This design was run with a modified .lib file in place of the original IHP SG13G2 PDK's. Gate delays, capacitances and power were changed (see the excerpt below), so these are not the results of the original IHP SG13G2. The PDK's .lef, .gds and wire RC files are unchanged.

`src/rtl/dpram_port_arbiter_if.sv`:
```
`default_nettype none
// ============================================================================
// Module      : dpram_port_arbiter_if
// Description : Bundle of the two client handshakes, the init status flag and
//               the RAM-side signals of the dual-port RAM arbiter.
// Revision    : 1.0  initial release
// ============================================================================
interface dpram_port_arbiter_if #(
    parameter int ADDR_SIZE = 4,
    parameter int DATA_SIZE = 8
);
    // Client 0
    logic                 c0_req;
    logic                 c0_we;
    logic [ADDR_SIZE-1:0] c0_addr;
    logic [DATA_SIZE-1:0] c0_wdata;
    logic                 c0_gnt;
    logic                 c0_rvalid;
    logic [DATA_SIZE-1:0] c0_rdata;

    // Client 1
    logic                 c1_req;
    logic                 c1_we;
    logic [ADDR_SIZE-1:0] c1_addr;
    logic [DATA_SIZE-1:0] c1_wdata;
    logic                 c1_gnt;
    logic                 c1_rvalid;
    logic [DATA_SIZE-1:0] c1_rdata;

    // Status
    logic                 init_done;

    // RAM side
    logic                 ram_reset;
    logic                 ram_wr_en;
    logic [ADDR_SIZE-1:0] ram_wr_addr;
    logic [DATA_SIZE-1:0] ram_wr_data;
    logic                 ram_rd_en;
    logic [ADDR_SIZE-1:0] ram_rd_addr;
    logic [DATA_SIZE-1:0] ram_rd_data;

    // Arbiter side
    modport slave (
        input  c0_req, c0_we, c0_addr, c0_wdata,
        output c0_gnt, c0_rvalid, c0_rdata,
        input  c1_req, c1_we, c1_addr, c1_wdata,
        output c1_gnt, c1_rvalid, c1_rdata,
        output init_done,
        output ram_reset, ram_wr_en, ram_wr_addr, ram_wr_data,
        output ram_rd_en, ram_rd_addr,
        input  ram_rd_data
    );

    // Client / RAM environment side
    modport master (
        output c0_req, c0_we, c0_addr, c0_wdata,
        input  c0_gnt, c0_rvalid, c0_rdata,
        output c1_req, c1_we, c1_addr, c1_wdata,
        input  c1_gnt, c1_rvalid, c1_rdata,
        input  init_done,
        input  ram_reset, ram_wr_en, ram_wr_addr, ram_wr_data,
        input  ram_rd_en, ram_rd_addr,
        output ram_rd_data
    );
endinterface
`default_nettype wire

```
`src/rtl/dpram_port_arbiter.sv`:
```
`default_nettype none
// ============================================================================
// Module      : dpram_port_arbiter
// Description : Shares one asynchronous dual-port RAM between two clients.
//               Write and read ports are arbitrated independently with a
//               round-robin pointer each. After every reset the whole RAM is
//               swept to INIT_VALUE before any client is granted.
// Revision    : 1.0  initial release
// ============================================================================
module dpram_port_arbiter #(
    parameter int                   ADDR_SIZE  = 4,
    parameter int                   DATA_SIZE  = 8,
    parameter logic [DATA_SIZE-1:0] INIT_VALUE = '0
) (
    input  wire logic          clk,
    input  wire logic          reset,
    dpram_port_arbiter_if.slave bus
);

    typedef enum logic [0:0] {
        ST_INIT = 1'b0,
        ST_RUN  = 1'b1
    } state_t;

    localparam logic [ADDR_SIZE-1:0] C_LAST_ADDR = {ADDR_SIZE{1'b1}};

    state_t               r_state;
    logic [ADDR_SIZE-1:0] r_cnt;
    logic                 r_wr_ptr;     // 0: C0 favoured on the write port
    logic                 r_rd_ptr;     // 0: C0 favoured on the read port
    logic                 r_c0_rvalid;
    logic                 r_c1_rvalid;
    logic [DATA_SIZE-1:0] r_c0_rdata;
    logic [DATA_SIZE-1:0] r_c1_rdata;

    logic                 w_run;
    logic                 w_sweep;
    logic                 w_c0_wreq;
    logic                 w_c0_rreq;
    logic                 w_c1_wreq;
    logic                 w_c1_rreq;
    logic                 w_c0_wgnt;
    logic                 w_c1_wgnt;
    logic                 w_c0_rgnt;
    logic                 w_c1_rgnt;
    logic                 w_wr_en;
    logic [ADDR_SIZE-1:0] w_wr_addr;
    logic [DATA_SIZE-1:0] w_wr_data;
    logic                 w_rd_en;
    logic [ADDR_SIZE-1:0] w_rd_addr;
    logic                 w_fwd;
    logic [DATA_SIZE-1:0] w_rd_value;

    // Reset overrides the state so nothing reaches the RAM while it is high
    assign w_run   = (r_state == ST_RUN)  && !reset;
    assign w_sweep = (r_state == ST_INIT) && !reset;

    // A request competes for exactly one port, chosen by its access type
    assign w_c0_wreq = bus.c0_req &&  bus.c0_we;
    assign w_c0_rreq = bus.c0_req && !bus.c0_we;
    assign w_c1_wreq = bus.c1_req &&  bus.c1_we;
    assign w_c1_rreq = bus.c1_req && !bus.c1_we;

    // Per-port round-robin: a lone competitor wins, a tie goes to the pointer
    assign w_c0_wgnt = w_run && w_c0_wreq && (!w_c1_wreq || !r_wr_ptr);
    assign w_c1_wgnt = w_run && w_c1_wreq && (!w_c0_wreq ||  r_wr_ptr);
    assign w_c0_rgnt = w_run && w_c0_rreq && (!w_c1_rreq || !r_rd_ptr);
    assign w_c1_rgnt = w_run && w_c1_rreq && (!w_c0_rreq ||  r_rd_ptr);

    // Write-port mux: init sweep, else the granted client, else all zero
    always_comb begin
        w_wr_en   = 1'b0;
        w_wr_addr = '0;
        w_wr_data = '0;
        if (w_sweep) begin
            w_wr_en   = 1'b1;
            w_wr_addr = r_cnt;
            w_wr_data = INIT_VALUE;
        end else if (w_c0_wgnt) begin
            w_wr_en   = 1'b1;
            w_wr_addr = bus.c0_addr;
            w_wr_data = bus.c0_wdata;
        end else if (w_c1_wgnt) begin
            w_wr_en   = 1'b1;
            w_wr_addr = bus.c1_addr;
            w_wr_data = bus.c1_wdata;
        end
    end

    // Read-port mux: the granted client's address, else all zero
    always_comb begin
        w_rd_en   = 1'b0;
        w_rd_addr = '0;
        if (w_c0_rgnt) begin
            w_rd_en   = 1'b1;
            w_rd_addr = bus.c0_addr;
        end else if (w_c1_rgnt) begin
            w_rd_en   = 1'b1;
            w_rd_addr = bus.c1_addr;
        end
    end

    // Write-first: a same-address write in the read cycle is forwarded so the
    // result does not depend on how the RAM resolves the collision
    assign w_fwd      = w_wr_en && w_rd_en && (w_wr_addr == w_rd_addr);
    assign w_rd_value = w_fwd ? w_wr_data : bus.ram_rd_data;

    // Controller state, sweep counter, RR pointers and read-return registers
    always_ff @(posedge clk) begin
        if (reset) begin
            r_state     <= ST_INIT;
            r_cnt       <= '0;
            r_wr_ptr    <= 1'b0;
            r_rd_ptr    <= 1'b0;
            r_c0_rvalid <= 1'b0;
            r_c1_rvalid <= 1'b0;
            r_c0_rdata  <= '0;
            r_c1_rdata  <= '0;
        end else begin
            case (r_state)
                ST_INIT: begin
                    r_cnt <= r_cnt + 1'b1;
                    if (r_cnt == C_LAST_ADDR) begin
                        r_state <= ST_RUN;
                    end
                end
                ST_RUN: begin
                    // Pointer moves to the loser only when its port is used
                    if (w_c0_wgnt) begin
                        r_wr_ptr <= 1'b1;
                    end else if (w_c1_wgnt) begin
                        r_wr_ptr <= 1'b0;
                    end
                    if (w_c0_rgnt) begin
                        r_rd_ptr <= 1'b1;
                    end else if (w_c1_rgnt) begin
                        r_rd_ptr <= 1'b0;
                    end
                end
                default: begin
                    r_state <= ST_INIT;
                end
            endcase

            r_c0_rvalid <= w_c0_rgnt;
            r_c1_rvalid <= w_c1_rgnt;
            if (w_c0_rgnt) begin
                r_c0_rdata <= w_rd_value;
            end
            if (w_c1_rgnt) begin
                r_c1_rdata <= w_rd_value;
            end
        end
    end

    assign bus.c0_gnt      = w_c0_wgnt || w_c0_rgnt;
    assign bus.c1_gnt      = w_c1_wgnt || w_c1_rgnt;
    // Validity is suppressed while reset is high so an aborted read never
    // shows a pulse
    assign bus.c0_rvalid   = r_c0_rvalid && !reset;
    assign bus.c1_rvalid   = r_c1_rvalid && !reset;
    assign bus.c0_rdata    = r_c0_rdata;
    assign bus.c1_rdata    = r_c1_rdata;
    assign bus.init_done   = (r_state == ST_RUN);
    assign bus.ram_reset   = reset;
    assign bus.ram_wr_en   = w_wr_en;
    assign bus.ram_wr_addr = w_wr_addr;
    assign bus.ram_wr_data = w_wr_data;
    assign bus.ram_rd_en   = w_rd_en;
    assign bus.ram_rd_addr = w_rd_addr;

endmodule
`default_nettype wire

```
`src/flat_wrapper.sv`:
```
// flat-port wrapper written by rule: the top's interface ports become plain ports
module dpram_port_arbiter_flat 
#(
    parameter int                   ADDR_SIZE  = 4,
    parameter int                   DATA_SIZE  = 8,
    parameter logic [DATA_SIZE-1:0] INIT_VALUE = '0
)
  (clk, reset, bus_c0_req, bus_c0_we, bus_c0_addr, bus_c0_wdata, bus_c0_gnt, bus_c0_rvalid, bus_c0_rdata, bus_c1_req, bus_c1_we, bus_c1_addr, bus_c1_wdata, bus_c1_gnt, bus_c1_rvalid, bus_c1_rdata, bus_init_done, bus_ram_reset, bus_ram_wr_en, bus_ram_wr_addr, bus_ram_wr_data, bus_ram_rd_en, bus_ram_rd_addr, bus_ram_rd_data);
  dpram_port_arbiter_if #(.ADDR_SIZE(ADDR_SIZE), .DATA_SIZE(DATA_SIZE)) bus_i ();
  input  wire logic clk;
  input  wire logic reset;
  input wire logic [$bits(bus_i.c0_req)-1:0] bus_c0_req;
  input wire logic [$bits(bus_i.c0_we)-1:0] bus_c0_we;
  input wire logic [$bits(bus_i.c0_addr)-1:0] bus_c0_addr;
  input wire logic [$bits(bus_i.c0_wdata)-1:0] bus_c0_wdata;
  output wire logic [$bits(bus_i.c0_gnt)-1:0] bus_c0_gnt;
  output wire logic [$bits(bus_i.c0_rvalid)-1:0] bus_c0_rvalid;
  output wire logic [$bits(bus_i.c0_rdata)-1:0] bus_c0_rdata;
  input wire logic [$bits(bus_i.c1_req)-1:0] bus_c1_req;
  input wire logic [$bits(bus_i.c1_we)-1:0] bus_c1_we;
  input wire logic [$bits(bus_i.c1_addr)-1:0] bus_c1_addr;
  input wire logic [$bits(bus_i.c1_wdata)-1:0] bus_c1_wdata;
  output wire logic [$bits(bus_i.c1_gnt)-1:0] bus_c1_gnt;
  output wire logic [$bits(bus_i.c1_rvalid)-1:0] bus_c1_rvalid;
  output wire logic [$bits(bus_i.c1_rdata)-1:0] bus_c1_rdata;
  output wire logic [$bits(bus_i.init_done)-1:0] bus_init_done;
  output wire logic [$bits(bus_i.ram_reset)-1:0] bus_ram_reset;
  output wire logic [$bits(bus_i.ram_wr_en)-1:0] bus_ram_wr_en;
  output wire logic [$bits(bus_i.ram_wr_addr)-1:0] bus_ram_wr_addr;
  output wire logic [$bits(bus_i.ram_wr_data)-1:0] bus_ram_wr_data;
  output wire logic [$bits(bus_i.ram_rd_en)-1:0] bus_ram_rd_en;
  output wire logic [$bits(bus_i.ram_rd_addr)-1:0] bus_ram_rd_addr;
  input wire logic [$bits(bus_i.ram_rd_data)-1:0] bus_ram_rd_data;
  assign bus_i.c0_req = bus_c0_req;
  assign bus_i.c0_we = bus_c0_we;
  assign bus_i.c0_addr = bus_c0_addr;
  assign bus_i.c0_wdata = bus_c0_wdata;
  assign bus_c0_gnt = bus_i.c0_gnt;
  assign bus_c0_rvalid = bus_i.c0_rvalid;
  assign bus_c0_rdata = bus_i.c0_rdata;
  assign bus_i.c1_req = bus_c1_req;
  assign bus_i.c1_we = bus_c1_we;
  assign bus_i.c1_addr = bus_c1_addr;
  assign bus_i.c1_wdata = bus_c1_wdata;
  assign bus_c1_gnt = bus_i.c1_gnt;
  assign bus_c1_rvalid = bus_i.c1_rvalid;
  assign bus_c1_rdata = bus_i.c1_rdata;
  assign bus_init_done = bus_i.init_done;
  assign bus_ram_reset = bus_i.ram_reset;
  assign bus_ram_wr_en = bus_i.ram_wr_en;
  assign bus_ram_wr_addr = bus_i.ram_wr_addr;
  assign bus_ram_wr_data = bus_i.ram_wr_data;
  assign bus_ram_rd_en = bus_i.ram_rd_en;
  assign bus_ram_rd_addr = bus_i.ram_rd_addr;
  assign bus_i.ram_rd_data = bus_ram_rd_data;
  dpram_port_arbiter #(.ADDR_SIZE(ADDR_SIZE), .DATA_SIZE(DATA_SIZE), .INIT_VALUE(INIT_VALUE)) u_core (.clk(clk), .reset(reset), .bus(bus_i));
endmodule
```
`config.mk`:
```
export PLATFORM = ihp-sg13g2
export DESIGN_NAME = dpram_port_arbiter_flat
export DESIGN_NICKNAME = d
export VERILOG_FILES = /design/src/rtl/dpram_port_arbiter_if.sv /design/src/rtl/dpram_port_arbiter.sv /design/src/flat_wrapper.sv
export SDC_FILE = /design/constraint.sdc
export NUM_CORES = 1
export LEC_CHECK = 0
export ABC_AREA = 1
export BUFFER_PORTS_ARGS = -buffer_cell sg13g2_buf_2
export CAP_MARGIN = 20
export CORE_ASPECT_RATIO = 1.2
export CORE_MARGIN = 22
export CORE_UTILIZATION = 28
export DETAILED_ROUTE_END_ITERATION = 10
export GPL_TIMING_DRIVEN = 1
export LIB_FILES = /design/modified/sg13g2_stdcell_typ_1p20V_25C.lib
export PLACE_DENSITY_LB_ADDON = 0.12
export SYNTH_ARGS = -nofsm -noshare
export SYNTH_HDL_FRONTEND = slang
export SYNTH_SLANG_ARGS = --single-unit
export TNS_END_PERCENT = 1
```
`constraint.sdc`:
```
create_clock -name clk -period 4 [get_ports clk]
set_clock_uncertainty 0.15 [all_clocks]
set_input_delay 0.4 -clock clk [delete_from_list [all_inputs] [get_ports clk]]
set_output_delay 0.4 -clock clk [all_outputs]
set_load 0.01 [all_outputs]
```
`ihp-sg13g2_excerpts/config.mk`:
```
# From ihp-sg13g2/config.mk (excerpt)
# A value set with ?= is a default, which the design's own settings replace.
export DONT_USE_CELLS += \
sg13g2_lgcp_1 \
sg13g2_sighold \
sg13g2_slgcp_1 \
sg13g2_dfrbp_2
export IO_PLACER_V ?= Metal2
export IO_PLACER_H ?= Metal3
export CORE_MARGIN ?= 17.5
export PLACE_DENSITY ?= 0.65
export MIN_ROUTING_LAYER    ?= Metal2
export MAX_ROUTING_LAYER    ?= Metal5
```
`ihp-sg13g2_excerpts/tech.lef`:
```
# From ihp-sg13g2/lef/sg13g2_tech.lef (excerpt)
LAYER Metal1
  TYPE ROUTING ;
  DIRECTION HORIZONTAL ;
  PITCH 0.42 ;
  WIDTH 0.16 ;
END Metal1
LAYER Metal2
  TYPE ROUTING ;
  DIRECTION VERTICAL ;
  PITCH 0.48 ;
  WIDTH 0.20 ;
END Metal2
LAYER Metal3
  TYPE ROUTING ;
  DIRECTION HORIZONTAL ;
  PITCH 0.42 ;
  WIDTH 0.20 ;
END Metal3
LAYER Metal4
  TYPE ROUTING ;
  DIRECTION VERTICAL ;
  PITCH 0.48 ;
  WIDTH 0.20 ;
END Metal4
LAYER Metal5
  TYPE ROUTING ;
  DIRECTION HORIZONTAL ;
  PITCH 0.42 ;
  WIDTH 0.20 ;
END Metal5
# From ihp-sg13g2/lef/sg13g2_stdcell.lef (excerpt)
SITE CoreSite
  CLASS CORE ;
  SIZE 0.48 BY 3.78 ;
END CoreSite
```
`ihp-sg13g2_excerpts/setRC.tcl`:
```
# From ihp-sg13g2/setRC.tcl (excerpt)
# kohm/um and pF/um, for estimates until the routed wires are extracted.
set_layer_rc -layer Metal2 -resistance 2.53519E-03 -capacitance 1.69121E-04
set_layer_rc -layer Metal3 -resistance 1.54329E-03 -capacitance 1.82832E-04
set_layer_rc -layer Metal4 -resistance 6.31424E-04 -capacitance 1.66454E-04
set_layer_rc -layer Metal5 -resistance 6.84051E-04 -capacitance 8.57431E-05
set_wire_rc -signal -resistance 2.07259E-03 -capacitance 1.73072E-04
set_wire_rc -clock -resistance 2.48603E-03 -capacitance 1.44812E-04
```
`ihp-sg13g2_excerpts/modified/cells.lib`:
```
/* modified .lib (not the original values) */
/* An excerpt, not the whole library; the values are the modified ones that the flow read. Cells:
   for some kinds of gate, the type with the most total area after synthesis (run 1). Some cells of
   the worst setup path after synthesis (run 1) are included. Some of that path's arcs have their
   delay table, with only the index points near the path's slews and loads. Further tables are
   examples, with their first few index points only. Everything else is left out. */
/* /design/modified/sg13g2_stdcell_typ_1p20V_25C.lib (modified) */
library (sg13g2_stdcell_typ_1p20V_25C) {
  delay_model : table_lookup;
  capacitive_load_unit (1,pf);
  leakage_power_unit : "1pW";
  time_unit : "1ns";
  voltage_unit : "1V";
  input_threshold_pct_fall : 50;
  input_threshold_pct_rise : 50;
  nom_voltage : 1.2;
  output_threshold_pct_fall : 50;
  output_threshold_pct_rise : 50;
  slew_lower_threshold_pct_fall : 20;
  slew_lower_threshold_pct_rise : 20;
  slew_upper_threshold_pct_fall : 80;
  slew_upper_threshold_pct_rise : 80;
  power_lut_template (POWER_7x7ds1) {
    variable_1 : input_transition_time;
    variable_2 : total_output_net_capacitance;
  }
  lu_table_template (TIMING_DELAY_7x7ds1) {
    variable_1 : input_net_transition;
    variable_2 : total_output_net_capacitance;
  }
  power_lut_template (passive_POWER_7x1ds1) {
    variable_1 : input_transition_time;
  }
  cell (sg13g2_a21o_1) {
    area : 12.7008;
    cell_leakage_power : 180.457;
    pin (X) {
      direction : "output";
      function : "((A1*A2)+B1)";
    }
    pin (A1) {
      direction : "input";
      capacitance : 0.00350568;
      rise_capacitance : 0.00349587;
      fall_capacitance : 0.0035155;
    }
    pin (A2) {
      direction : "input";
      capacitance : 0.00362147;
      rise_capacitance : 0.00367829;
      fall_capacitance : 0.00356463;
    }
    pin (B1) {
      direction : "input";
      capacitance : 0.0033948;
      rise_capacitance : 0.00347779;
      fall_capacitance : 0.00331183;
    }
  }
  cell (sg13g2_a21oi_2) {
    area : 14.5152;
    pin (Y) {
      direction : "output";
      function : "!((A1*A2)+B1)";
      timing () {
        related_pin : "A1";
        timing_sense : negative_unate;
        timing_type : combinational;
        cell_fall (TIMING_DELAY_7x7ds1) {
          index_1 ("0.0186, 0.0966, 0.174");
          index_2 ("0.001, 0.0468");
          values ( \
            "0.0429525, 0.159019", \
            "0.0758314, 0.209035", \
            "0.0959917, 0.252862" \
          );
        }
      }
    }
    pin (A1) {
      direction : "input";
      capacitance : 0.00749882;
      rise_capacitance : 0.00742796;
      fall_capacitance : 0.00756967;
    }
    pin (A2) {
      direction : "input";
      capacitance : 0.00784356;
      rise_capacitance : 0.00796105;
      fall_capacitance : 0.00772607;
    }
    pin (B1) {
      direction : "input";
      capacitance : 0.00727574;
      rise_capacitance : 0.00745833;
      fall_capacitance : 0.00709314;
    }
  }
  cell (sg13g2_and3_1) {
    area : 12.7008;
    cell_leakage_power : 195.06;
    pin (X) {
      direction : "output";
      function : "(A*B*C)";
      timing () {
        related_pin : "C";
        timing_sense : positive_unate;
        timing_type : combinational;
        cell_rise (TIMING_DELAY_7x7ds1) {
          index_1 ("0.0186, 0.0966");
          index_2 ("0.001, 0.0234, 0.039");
          values ( \
            "0.0885508, 0.153359, 0.19129", \
            "0.11352, 0.178889, 0.216736" \
          );
        }
      }
    }
    pin (A) {
      direction : "input";
      capacitance : 0.00281465;
      rise_capacitance : 0.00280675;
      fall_capacitance : 0.00282254;
    }
    pin (B) {
      direction : "input";
      capacitance : 0.002791;
      rise_capacitance : 0.00283775;
      fall_capacitance : 0.00274424;
    }
    pin (C) {
      direction : "input";
      capacitance : 0.00279995;
      rise_capacitance : 0.00286004;
      fall_capacitance : 0.00273987;
    }
  }
  cell (sg13g2_buf_4) {
    area : 14.5152;
    pin (X) {
      direction : "output";
      function : "A";
      timing () {
        related_pin : "A";
        timing_sense : positive_unate;
        timing_type : combinational;
        cell_rise (TIMING_DELAY_7x7ds1) {
          index_1 ("0.0186, 0.0966, 0.174");
          index_2 ("0.001, 0.0936, 0.156");
          values ( \
            "0.0984992, 0.203596, 0.264787", \
            "0.156461, 0.263202, 0.324074", \
            "0.197476, 0.307654, 0.368292" \
          );
        }
      }
    }
    pin (A) {
      direction : "input";
      capacitance : 0.00433152;
      rise_capacitance : 0.00451526;
      fall_capacitance : 0.00414778;
    }
  }
  cell (sg13g2_buf_8) {
    area : 23.5872;
    cell_leakage_power : 602.64;
    pin (X) {
      direction : "output";
      function : "A";
    }
    pin (A) {
      direction : "input";
      capacitance : 0.010022;
      rise_capacitance : 0.0101894;
      fall_capacitance : 0.00985458;
    }
  }
  cell (sg13g2_dfrbpq_1) {
    area : 48.9888;
    cell_leakage_power : 571.778;
    pin (Q) {
      direction : "output";
      function : "IQ";
      timing () {
        related_pin : "CLK";
        timing_sense : non_unate;
        timing_type : rising_edge;
        cell_rise (TIMING_DELAY_7x7ds1) {
          index_1 ("0.0186, 0.0966");
          index_2 ("0.001, 0.0234");
          values ( \
            "0.161001, 0.228203", \
            "0.199699, 0.267493" \
          );
        }
      }
    }
    pin (CLK) {
      direction : "input";
      capacitance : 0.00276968;
      rise_capacitance : 0.00296935;
      fall_capacitance : 0.00253673;
      internal_power () {
        rise_power (passive_POWER_7x1ds1) {
          index_1 ("0.0186, 0.0966, 0.174");
          values ( \
            "0.0133666, 0.0128992, 0.0129311" \
          );
        }
      }
    }
    pin (D) {
      direction : "input";
      capacitance : 0.00141962;
      rise_capacitance : 0.00140953;
      fall_capacitance : 0.00142972;
    }
    pin (RESET_B) {
      direction : "input";
      capacitance : 0.00508666;
      rise_capacitance : 0.00509659;
      fall_capacitance : 0.00507838;
    }
    ff (IQ,IQN) {
      clear : "RESET_B'";
      clocked_on : "CLK";
      next_state : "D";
    }
  }
  cell (sg13g2_inv_1) {
    area : 5.4432;
    cell_leakage_power : 40.9521;
    pin (Y) {
      direction : "output";
      function : "!(A)";
      timing () {
        related_pin : "A";
        timing_sense : negative_unate;
        timing_type : combinational;
        cell_rise (TIMING_DELAY_7x7ds1) {
          index_1 ("0.0186, 0.0966, 0.174");
          index_2 ("0.001, 0.0234, 0.039");
          values ( \
            "0.0263228, 0.108668, 0.164015", \
            "0.0509868, 0.163045, 0.220598", \
            "0.0633079, 0.206118, 0.270383" \
          );
        }
      }
      internal_power () {
        related_pin : "A";
        rise_power (POWER_7x7ds1) {
          index_1 ("0.0186, 0.0966, 0.174");
          index_2 ("0.001, 0.0234, 0.039");
          values ( \
            "0.00177649, 0.00228446, 0.00227748", \
            "0.00177597, 0.00200169, 0.00209139", \
            "0.00199064, 0.00193653, 0.00199071" \
          );
        }
      }
    }
    pin (A) {
      direction : "input";
      capacitance : 0.00246601;
      rise_capacitance : 0.00251051;
      fall_capacitance : 0.00242151;
    }
  }
  cell (sg13g2_nand2_1) {
    area : 7.2576;
    cell_leakage_power : 73.121;
    pin (Y) {
      direction : "output";
      function : "!(A*B)";
      timing () {
        related_pin : "A";
        timing_sense : negative_unate;
        timing_type : combinational;
        cell_fall (TIMING_DELAY_7x7ds1) {
          index_1 ("0.0186, 0.0966, 0.174");
          index_2 ("0.001, 0.0234");
          values ( \
            "0.044621, 0.18373", \
            "0.0783382, 0.245087", \
            "0.0973436, 0.297773" \
          );
        }
      }
    }
    pin (A) {
      direction : "input";
      capacitance : 0.00369399;
      rise_capacitance : 0.00374738;
      fall_capacitance : 0.0036406;
    }
    pin (B) {
      direction : "input";
      capacitance : 0.00381199;
      rise_capacitance : 0.00396292;
      fall_capacitance : 0.00366106;
    }
  }
  cell (sg13g2_nor2b_1) {
    area : 9.072;
    pin (Y) {
      direction : "output";
      function : "!(A+!B_N)";
      timing () {
        related_pin : "A";
        timing_sense : negative_unate;
        timing_type : combinational;
        cell_fall (TIMING_DELAY_7x7ds1) {
          index_1 ("0.0186, 0.0966, 0.174");
          index_2 ("0.001, 0.0234, 0.039");
          values ( \
            "0.0271125, 0.0914035, 0.134182", \
            "0.0534182, 0.148537, 0.195031", \
            "0.0675568, 0.191146, 0.245735" \
          );
        }
      }
    }
    pin (A) {
      direction : "input";
      capacitance : 0.00377129;
      rise_capacitance : 0.00386662;
      fall_capacitance : 0.00367596;
    }
    pin (B_N) {
      direction : "input";
      capacitance : 0.00292305;
      rise_capacitance : 0.00296201;
      fall_capacitance : 0.0028841;
    }
  }
  cell (sg13g2_nor3_1) {
    area : 9.072;
    cell_leakage_power : 58.0013;
    pin (Y) {
      direction : "output";
      function : "!(A+B+C)";
      internal_power () {
        related_pin : "C";
        rise_power (POWER_7x7ds1) {
          index_1 ("0.0186, 0.0966, 0.174");
          index_2 ("0.001, 0.0234");
          values ( \
            "0.00320484, 0.00355737", \
            "0.00305919, 0.00332591", \
            "0.00318625, 0.00326575" \
          );
        }
      }
    }
    pin (A) {
      direction : "input";
      capacitance : 0.00388416;
      rise_capacitance : 0.00383147;
      fall_capacitance : 0.00393685;
    }
    pin (B) {
      direction : "input";
      capacitance : 0.00389872;
      rise_capacitance : 0.00388632;
      fall_capacitance : 0.00391113;
    }
    pin (C) {
      direction : "input";
      capacitance : 0.0037394;
      rise_capacitance : 0.00383927;
      fall_capacitance : 0.00363953;
    }
  }
  cell (sg13g2_o21ai_1) {
    area : 9.072;
    cell_leakage_power : 168.431;
    pin (Y) {
      direction : "output";
      function : "!((A1+A2)*B1)";
      timing () {
        related_pin : "A1";
        timing_sense : negative_unate;
        timing_type : combinational;
        cell_rise (TIMING_DELAY_7x7ds1) {
          index_1 ("0.0186, 0.0966");
          index_2 ("0.001, 0.0234, 0.039");
          values ( \
            "0.0915729, 0.306369, 0.453448", \
            "0.130627, 0.350764, 0.498231" \
          );
        }
      }
    }
    pin (A1) {
      direction : "input";
      capacitance : 0.00441673;
      rise_capacitance : 0.00453808;
      fall_capacitance : 0.00429539;
    }
    pin (A2) {
      direction : "input";
      capacitance : 0.00437619;
      rise_capacitance : 0.00462108;
      fall_capacitance : 0.00413129;
    }
    pin (B1) {
      direction : "input";
      capacitance : 0.00420462;
      rise_capacitance : 0.0043225;
      fall_capacitance : 0.00408673;
    }
  }
  cell (sg13g2_tiehi) {
    area : 7.2576;
    cell_leakage_power : 74.3246;
    pin (L_HI) {
      direction : "output";
      function : "1";
    }
  }
  cell (sg13g2_xnor2_1) {
    area : 14.5152;
    cell_leakage_power : 188.924;
    pin (Y) {
      direction : "output";
      function : "!(A^B)";
      timing () {
        related_pin : "A";
        timing_sense : non_unate;
        timing_type : combinational;
        cell_rise (TIMING_DELAY_7x7ds1) {
          index_1 ("0.0186, 0.0966, 0.174");
          index_2 ("0.001, 0.0234");
          values ( \
            "0.0598357, 0.205057", \
            "0.0901316, 0.240441", \
            "0.108952, 0.271004" \
          );
        }
      }
    }
    pin (A) {
      direction : "input";
      capacitance : 0.00612775;
      rise_capacitance : 0.00616393;
      fall_capacitance : 0.00609157;
    }
    pin (B) {
      direction : "input";
      capacitance : 0.00554626;
      rise_capacitance : 0.00556947;
      fall_capacitance : 0.00552304;
    }
  }
}
```
The following results are with the modified .lib, not the original.
; Use of the excerpt's cells after synthesis (run 1)
[synth_cells_by_type]
columns = cell_type, n, total_area_um2
row1 = dfrbpq_1, 25, 1224.7
row2 = inv_1, 46, 250.4
row3 = nor3_1, 24, 217.7
row4 = and3_1, 17, 215.9
row5 = nor2b_1, 23, 208.7
row6 = a21o_1, 14, 177.8
row7 = buf_8, 3, 70.8
row8 = nand2_1, 9, 65.3
row9 = a21oi_2, 2, 29.0
row10 = buf_4, 2, 29.0
row11 = xnor2_1, 2, 29.0
row12 = o21ai_1, 1, 9.1
row13 = tiehi, 1, 7.3
row14 = other types (12), 67, 618.4
row15 = all cells, 236, 3153.1

; Cell delays on the worst setup path before layout (run 1)
; No wires, ideal clock.
[synth_launch]
path_kind = in2reg
port_arrival_ns = 0.4000
[synth_arcs]
columns = cell_type, arc, edges, input_slew_ns, fanout, load_pF, arc_delay_ns, t_out_ns
row1 = inv_1, A->Y, fall->rise, 0.0000, 1, 0.0038, 0.0297, 0.4297
row2 = nand2_1, A->Y, rise->fall, 0.0252, 3, 0.0112, 0.1120, 0.5417
row3 = nor2_1, B->Y, fall->rise, 0.1111, 4, 0.0128, 0.1721, 0.7138
row4 = inv_1, A->Y, rise->fall, 0.1652, 2, 0.0073, 0.0986, 0.8124
row5 = nor2_1, B->Y, fall->rise, 0.0703, 2, 0.0055, 0.0979, 0.9102
row6 = and2_1, A->X, rise->rise, 0.0901, 1, 0.0039, 0.0901, 1.0003
row7 = nor2_1, B->Y, rise->fall, 0.0275, 2, 0.0085, 0.0529, 1.0532
row8 = xnor2_1, A->Y, fall->rise, 0.0484, 1, 0.0029, 0.0836, 1.1369
row9 = and3_1, C->X, rise->rise, 0.0686, 1, 0.0045, 0.1148, 1.2516
row10 = buf_4, A->X, rise->rise, 0.0334, 7, 0.0276, 0.1398, 1.3914
row11 = buf_4, A->X, rise->rise, 0.0624, 10, 0.0373, 0.1726, 1.5641
row12 = a21oi_2, A1->Y, rise->fall, 0.0763, 2, 0.0073, 0.0849, 1.6490
row13 = nor3_1, C->Y, fall->rise, 0.0600, 1, 0.0039, 0.1169, 1.7659
row14 = nor2b_1, A->Y, rise->fall, 0.1226, 1, 0.0014, 0.0602, 1.8261
[synth_capture]
arrival_time_ns = 1.8261
required_ns = 3.7216
slack_ns = 1.8955

The following results are with the modified .lib, not the original.
==> impl_metrics.json, run 1 <==
{
  "worstSetupPathType": "reg2reg",
  "ys_seq_area_frac": 0.388,
  "worstPathRequired_ns": 4.02,
  "start_util": 0.288,
  "globalplace.congestion": 0.541,
  "drt_wl_total_um": 8370,
  "synth-main-ff-cell": "dfrbpq_1",
  "yosysTopAreaCell": "dfrbpq_1",
  "synthCells": 236,
  "period_minus_slack_ns": 2.59,
  "port-buffer-count": 77,
  "setup-tns-final_ns": 0,
  "rows": 30,
  "synth.area.top_cells": "dfrbpq_1 39%, inv_1 7.9%, nor3_1 6.9%, and3_1 6.8%, nor2b_1 6.6%",
  "cp-start-kind": "register",
  "clk_pin_slew_ns": 0.07,
  "postCtsHoldBufs": 0,
  "drv_fanout": 0,
  "rsz0062_at_grt": "no",
  "first_global_vias": 1929,
  "grt_pass1_wl_um": 12900,
  "p_int_uw": 504,
  "numCtsBuffers": 5,
  "drtAntennaViolNets": 0,
  "drt_first_iter_violations": 48,
  "p_sw_uw": 84.1,
  "cts_tree": "done",
  "synth_area_um2": 3150,
  "grt_usage": 0.0524,
  "die_h_um": 160,
  "num_vias": 1716,
  "leakagePower_nw": 538,
  "setup_viol": 0,
  "vias_per_cell": 4.96,
  "path_max_fanout": 8,
  "fmax_mhz": 385,
  "first_pass_iters": 4,
  "drive_above_1_share": 0.280,
  "area_growth_pct": 29.0,
  "hold_violations": 0,
  "endpoint_kind": "register",
  "powerDensity_nw_per_um2": 145,
  "grt_max_degree": 9,
  "finalMaxSlewViolations": 0,
  "slowest_delay_ns": 0.31,
  "vdd_drop_max_uv": 1280,
  "min_path_type": "in2reg",
  "gr-total-overflow": 0,
  "yosysMostFrequentCell": "inv_1",
  "netlist_top_cells_count": "46 x inv_1, 25 x dfrbpq_1, 24 x nor3_1",
  "tightestPinTransition_ns": 0.315,
  "clockPowerShare": 0.234,
  "cts_max_level": 2,
  "path_cells": "inv_1, nor2_2, and2_1, nand2_2, nor2_1, inv_1, and2_1, xnor2_1, and3_1, buf_1, buf_1, a21oi_2, nor3_1, nor2b_1",
  "io_pins": 78,
  "yosysTopAreaCellShare": 0.388,
  "core_area_um2": 10900,
  "status": "completed",
  "postCtsSetupRepairBufs": 0,
  "pwr-share-seq": 0.695,
  "post-route-period-util": 0.649,
  "drc_errors": 0,
  "fillCellCount": 778,
  "crit_arrival_ns": 2.62,
  "nets": 383,
  "clockBufferDepth": 2,
  "maxCapViolCount": 0,
  "wl_per_cell_um": 24.2,
  "synth_cell_types": 25,
  "avgSynthCellArea_um2": 13.4,
  "fin_util": 0.372,
  "dieArea_um2": 22600,
  "num_tap_cells": 0,
  "antenna_cells": 0,
  "grt_antenna_before_repair": 0,
  "yosys_warnings": 1,
  "die_w_um": 141,
  "combinationalPowerShare": 0.071,
  "ys_seq_elements": 25,
  "insertion_delay_ns": 0.29,
  "swShare": 0.143,
  "root_buffer": "buf_4",
  "dp_hpwl_um": 7050,
  "cts_sinks": 25,
  "worst_path_max_delay_cell": "buf_1",
  "maxSlewHeadroom": 0.874,
  "ctsResizeCount": 0
}
==> registers in the layout, summed over array words and instances (netlist names) <==
name and cells:
u_core.r_wr_ptr 1, u_core.bus.c1_rdata 8, u_core.r_rd_ptr 1, u_core.bus.init_done 1
u_core.r_cnt 4, u_core.r_c1_rvalid 1, u_core.bus.c0_rdata 8, u_core.r_c0_rvalid 1
==> placed cells by master (no fill, tap or decap), drive strengths merged <==
cell / Yosys / routed
nor2b: 23 / 23
a22oi: 8 / 8
a21o: 14 / 14
and3: 17 / 17
buf: 9 / 95
nand2: 14 / 14
inv: 48 / 48
o21ai: 1 / 1
nand4: 1 / 1
tiehi: 1 / 25
dfrbpq: 25 / 25
a21oi: 15 / 15
xor2: 1 / 1
xnor2: 2 / 2
nor3: 24 / 24
nor2: 20 / 20
and2: 13 / 13
==> per-stage QoR <==
stage	instance area, µm²	std cells	hold WS, ns	worst slack [ns]	power (mW)
floorplan	3330	260	0.207	1.90	0.439
global placement	3970	338	0.236	1.15	0.459
detailed placement	3970	338	0.237	1.11	0.459
CTS	4070	346	0.228	1.38	0.592
global route	4070	346	0.219	1.09	0.605
finish	4070	346	0.240	1.41	0.588
==> power groups by stage <==
stage	sequential [mW]	clock (mW)	combinational [mW]
final	0.409	0.138	0.0417
after floorplan	0.417	0	0.0216
after global placement	0.418	0	0.0418
after global routing	0.408	0.151	0.0465
after CTS	0.409	0.141	0.0420
after detailed placement	0.418	0	0.0419
==> final cells by class <==
type / count / area (µm²) / share of cell area
clock buffer: 8 / 99.8 / 0.0245
sequential: 25 / 1220 / 0.301
multi-input combinational: 153 / 1510 / 0.372
timing repair buffer: 87 / 771 / 0.190
inverter: 48 / 279 / 0.0687
tie: 25 / 181 / 0.0446
==> worst paths after layout <==
path | startpoint | to | slack [ns] | cells past startpoint
worst max-delay path | u_core.bus.init_done | u_core.bus.c1_rdata[1] | 1.41 | 14
worst min-delay path | reset | u_core.r_wr_ptr | 0.24 | 2
worst max register to register | u_core.bus.init_done | u_core.bus.c1_rdata[1] | 1.41 | 14
worst min register to register | u_core.r_cnt[0] | u_core.r_cnt[0] | 0.26 | 2
==> worst max-delay path, delay by kind of cell (launching register included) <==
family / cells / cell delay [ns]
AO/OA/AOI/OAI: 1 / 0.13
flip-flops: 1 / 0.27
XOR/XNOR: 1 / 0.09
buffers and inverters: 4 / 0.75
AND/OR/NAND/NOR: 8 / 1.10
==> routing by layer <==
layer / share of wire / routed length [µm] / global-route usage / vias to the layer above
Metal5: 0 / 0 / 0 / -
Metal2: 0.53 / 4450 / 0.128 / 745
Metal4: 0.0073 / 61 / 0 / 0
Metal3: 0.46 / 3860 / 0.0860 / 9
Metal1: - / - / - / 962
==> logic make-up after synthesis <==
kind of cell | share of synthesized area
buffers and inverters | 0.130
flip-flops | 0.388
AO/OA/AOI/OAI | 0.133
XOR/XNOR | 0.0138
other | 0.00230
AND/OR/NAND/NOR | 0.332
Note: power is estimated with default switching activity, not from simulation.
==> run 2: changes to the inputs <==
==> constraint.sdc (replaced) <==
create_clock -name clk -period 2.53 [get_ports clk]
set_clock_uncertainty 0.15 [all_clocks]
set_input_delay 0.253 -clock clk [delete_from_list [all_inputs] [get_ports clk]]
set_output_delay 0.253 -clock clk [all_outputs]
set_load 0.01 [all_outputs]
The following results are with the modified .lib, not the original.
==> impl_metrics.json, run 2 (same netlist as run 1, synthesis figures left out) <==
{
  "endpoint_kind": "register",
  "numCtsBuffers": 5,
  "root_buffer": "buf_4",
  "drc_errors": 0,
  "clk_pin_slew_ns": 0.07,
  "postCtsSetupRepairBufs": 0,
  "grt_antenna_before_repair": 0,
  "drive_above_1_share": 0.287,
  "fin_area_um2": 4090,
  "rsz0062_at_grt": "no",
  "setup_viol": 0,
  "path_cells": "inv_1, nor2_2, and2_1, nand2_2, nor2_1, inv_1, and2_1, xnor2_1, and3_1, buf_2, a21oi_1, nor3_1, nor2b_1",
  "clockBufferDepth": 2,
  "cp-start-kind": "register",
  "globalplace.congestion": 0.552,
  "drt_wl_total_um": 8280,
  "leakagePower_nw": 542,
  "io_pins": 78,
  "wl_per_cell_um": 23.8,
  "stdcell_count": 348,
  "placed_cells_incl_taps": 340,
  "slowest_delay_ns": 0.26,
  "worstPathRequired_ns": 2.55,
  "grt_usage": 0.0509,
  "worst_path_max_delay_cell": "dfrbpq_1",
  "drv_fanout": 0,
  "p_sw_uw": 128,
  "power.total_uw": 926,
  "area_growth_pct": 29.6,
  "path_max_fanout": 8,
  "first_pass_iters": 7,
  "nets": 385,
  "dp_hpwl_um": 7110,
  "pwr-share-seq": 0.699,
  "die_h_um": 160,
  "vias_per_cell": 4.97,
  "p_int_uw": 797,
  "crit_arrival_ns": 2.33,
  "grt_pass1_wl_um": 12300,
  "min_path_type": "in2reg",
  "fillCellCount": 755,
  "worstSetupPathType": "reg2reg",
  "cts_tree": "done",
  "drt_first_iter_violations": 76,
  "rows": 30,
  "dieArea_um2": 22600,
  "postCtsHoldBufs": 0,
  "cts_max_level": 2,
  "tightestPinTransition_ns": 0.285,
  "status": "completed",
  "fin_hold_ws_ns": 0.0795,
  "first_global_vias": 1851,
  "fmax_mhz": 434,
  "ctsResizeCount": 0,
  "layout_commonest_cell": "buf_2",
  "num_tap_cells": 0,
  "swShare": 0.139,
  "clockPowerShare": 0.229,
  "mostFrequentLayoutCells": "81 x buf_2, 44 x inv_1, 25 x dfrbpq_1, 25 x tiehi, 24 x nor3_1",
  "die_w_um": 141,
  "period_minus_slack_ns": 2.31,
  "combinationalPowerShare": 0.071,
  "insertion_delay_ns": 0.29,
  "route.metal4.wl_um": 96,
  "start_util": 0.288,
  "metal2Wirelength_um": 4440,
  "antenna_cells": 0,
  "hold_violations": 0,
  "powerDensity_nw_per_um2": 226,
  "final_critical_path_setup_slack_ns": 0.223,
  "fin_util": 0.374,
  "num_vias": 1730,
  "setup-tns-final_ns": 0,
  "maxSlewHeadroom": 0.886,
  "dp_slack_ns": 0.129,
  "finalMaxSlewViolations": 0,
  "gr-total-overflow": 0,
  "core_area_um2": 10900,
  "grt_max_degree": 9,
  "maxCapViolCount": 0,
  "placed_area_um2": 3980,
  "route.metal3.wl_um": 3740,
  "cts_sinks": 25,
  "vdd_drop_max_uv": 1050,
  "post-route-period-util": 0.912,
  "port-buffer-count": 77,
  "drtAntennaViolNets": 0
}
## run 2: path summary, 6_finish.rpt
| kind | slack (ns) | depth (start not counted) | end | startpoint |
|---|---|---|---|---|
| min reg2reg | 0.26 | 2 | u_core.r_rd_ptr | u_core.r_rd_ptr |
| min | 0.08 | 2 | u_core.r_wr_ptr | reset |
| max | 0.22 | 13 | u_core.bus.c0_rdata[3] | u_core.bus.init_done |
| max reg2reg | 0.22 | 13 | u_core.bus.c0_rdata[3] | u_core.bus.init_done |
## run 2: cell type report
type                    count  area (µm²)  area share
multi-input cells         153        1510       0.370
flip-flops and latches     25        1220       0.300
repair buffers             89         787       0.193
inverters                  48         283      0.0692
tie cells                  25         181      0.0444
clock buffers               8        99.8      0.0244
## run 2: layer usage
metal / part of all wire / track usage / vias up
Metal3: 0.45 / 0.0827 / 8
Metal2: 0.54 / 0.125 / 751
Metal1: - / - / 971
Metal4: 0.012 / 0 / 0
Metal5: 0 / 0 / -
## run 2: power by group through the flow
stage	Clock (mW)	Combinational [mW]	Sequential (mW)
CTS	0.223	0.0661	0.646
finish	0.212	0.0660	0.647
floorplan	0	0.0342	0.660
global route	0.237	0.0730	0.645
global placement	0	0.0658	0.660
detailed placement	0	0.0657	0.660
## run 2: worst max-delay path: cells and delay by family, from the launching register on
family | cells | cell delay, ns
xor gates and xnor gates | 1 | 0.14
and+or+nand+nor | 8 | 1.09
buffers and inverters | 3 | 0.42
DFF | 1 | 0.26
AOI/OAI and AO/OA | 1 | 0.14
==> run 3: changes to the inputs <==
--- a/config.mk
+++ b/config.mk
@@ -8,6 +8,8 @@
 export ABC_AREA = 1
 export BUFFER_PORTS_ARGS = -buffer_cell sg13g2_buf_2
 export CAP_MARGIN = 20
+export CELL_PAD_IN_SITES_DETAIL_PLACEMENT = 1
+export CELL_PAD_IN_SITES_GLOBAL_PLACEMENT = 1
 export CORE_ASPECT_RATIO = 1.2
 export CORE_MARGIN = 22
 export CORE_UTILIZATION = 28
==> constraint.sdc (replaced) <==
create_clock -name clk -period 2.35 [get_ports clk]
set_clock_uncertainty 0.15 [all_clocks]
set_input_delay 0.235 -clock clk [delete_from_list [all_inputs] [get_ports clk]]
set_output_delay 0.235 -clock clk [all_outputs]
set_load 0.01 [all_outputs]
The following results are with the modified .lib, not the original.
==> impl_metrics.json, run 3 (same netlist as run 1, synthesis figures left out) <==
{
  "fin_area_um2": 4170,
  "gr-total-overflow": 0,
  "min_path_type": "in2reg",
  "drc_errors": 0,
  "cts_max_level": 2,
  "finalMaxSlewViolations": 0,
  "grt_max_degree": 9,
  "clk_pin_slew_ns": 0.07,
  "post-route-period-util": 0.923,
  "die_w_um": 141,
  "drv_fanout": 0,
  "route.metal3.wl_um": 4250,
  "placed_cells_incl_taps": 345,
  "hold_violations": 0,
  "rows": 30,
  "numCtsBuffers": 5,
  "cp-start-kind": "register",
  "first_global_vias": 2039,
  "die_h_um": 160,
  "root_buffer": "buf_4",
  "period_minus_slack_ns": 2.17,
  "num_vias": 1809,
  "p_sw_uw": 143,
  "rsz0062_at_grt": "no",
  "final_critical_path_setup_slack_ns": 0.181,
  "status": "completed",
  "insertion_delay_ns": 0.29,
  "grt_antenna_before_repair": 0,
  "dp_slack_ns": 0.0369,
  "swShare": 0.142,
  "setup_viol": 0,
  "vias_per_cell": 5.12,
  "endpoint_kind": "register",
  "clockPowerShare": 0.231,
  "nets": 390,
  "route.metal4.wl_um": 96,
  "worstPathRequired_ns": 2.38,
  "io_pins": 78,
  "stdcell_count": 353,
  "layout_commonest_cell": "buf_2",
  "first_pass_iters": 4,
  "dp_hpwl_um": 7850,
  "vdd_drop_max_uv": 1420,
  "fin_hold_ws_ns": 0.159,
  "wl_per_cell_um": 25.7,
  "antenna_cells": 0,
  "worstSetupPathType": "reg2reg",
  "placed_area_um2": 4050,
  "area_growth_pct": 32.2,
  "leakagePower_nw": 499,
  "mostFrequentLayoutCells": "84 x buf_2, 43 x inv_1, 25 x dfrbpq_1, 25 x tiehi, 24 x nor3_1",
  "maxCapViolCount": 0,
  "maxSlewHeadroom": 0.896,
  "port-buffer-count": 77,
  "drtAntennaViolNets": 0,
  "setup-tns-final_ns": 0,
  "clockBufferDepth": 2,
  "fmax_mhz": 461,
  "crit_arrival_ns": 2.20,
  "tightestPinTransition_ns": 0.260,
  "dieArea_um2": 22600,
  "drt_wl_total_um": 9070,
  "combinationalPowerShare": 0.075,
  "cts_tree": "done",
  "p_int_uw": 860,
  "pwr-share-seq": 0.694,
  "powerDensity_nw_per_um2": 241,
  "drt_first_iter_violations": 73,
  "drive_above_1_share": 0.300,
  "grt_usage": 0.0555,
  "postCtsHoldBufs": 0,
  "globalplace.congestion": 0.559,
  "start_util": 0.288,
  "num_tap_cells": 0,
  "cts_sinks": 25,
  "core_area_um2": 10900,
  "grt_pass1_wl_um": 13700,
  "path_max_fanout": 6,
  "metal2Wirelength_um": 4720
}
==> run 3: cell types whose count changed in the layout (fill, tap and decap cells not counted), sizes merged <==
cell,before,now
buf,97,102
==> run 3: critical path, stage by stage (launching register included) <==
cell	delay, ns
dfrbpq_1	0.27
nand2_2	0.16
nor2_2	0.15
nand2_2	0.20
inv_4	0.06
a21oi_1	0.11
xor2_1	0.15
nor2_2	0.22
buf_2	0.21
a21oi_1	0.12
nor3_1	0.17
nor2b_1	0.08
==> run 3: final cells by class <==
| type | instances | area [µm²] |
|---|---|---|
| timing repair buffer | 94 | 862 |
| tie | 25 | 181 |
| sequential | 25 | 1220 |
| multi-input combinational | 153 | 1510 |
| clock buffer | 8 | 99.8 |
| inverter | 48 | 288 |
| fill | 852 | 6770 |
==> run 3: per-layer routing <==
layer   part of all wire  GRT usage
Metal3              0.47     0.0943
Metal4             0.011          0
Metal5           0.00011          0
Metal2              0.52      0.131
==> run 3: power by group through the flow <==
| stage | Sequential (mW) | Clock, mW | Combinational, mW |
|---|---|---|---|
| finish | 0.696 | 0.232 | 0.0753 |
| global route | 0.695 | 0.255 | 0.0829 |
| CTS | 0.695 | 0.240 | 0.0757 |
| detailed placement | 0.711 | 0 | 0.0753 |
| global placement | 0.711 | 0 | 0.0749 |
| floorplan | 0.710 | 0 | 0.0368 |
==> run 3: worst paths after layout <==
| path | from | end | slack [ns] | cells after the start |
|---|---|---|---|---|
| setup / recovery | u_core.bus.init_done | u_core.bus.c0_rdata[6] | 0.18 | 11 |
| hold reg to reg | u_core.r_rd_ptr | u_core.r_rd_ptr | 0.26 | 2 |
| hold / removal | bus_ram_rd_data[0] | u_core.bus.c0_rdata[0] | 0.16 | 5 |
| setup reg to reg | u_core.bus.init_done | u_core.bus.c0_rdata[6] | 0.18 | 11 |
==> run 3: timing repair <==
| action | in CTS | in global routing |
|---|---|---|
| setup endpoints to repair | 4 | 17 |
| pin swaps | 0 | 1 |
| setup buffers | 0 | 0 |
| gates resized for setup | 1 | 6 |
==> run 3: through the flow <==
step,total power [mW],utilization
2_1_floorplan,0.747,-
3_3_place_gp,0.786,0.370
3_5_place_dp,0.786,0.370
4_1_cts,1.01,0.380
5_1_grt,1.03,0.381
6_report,1.00,0.381
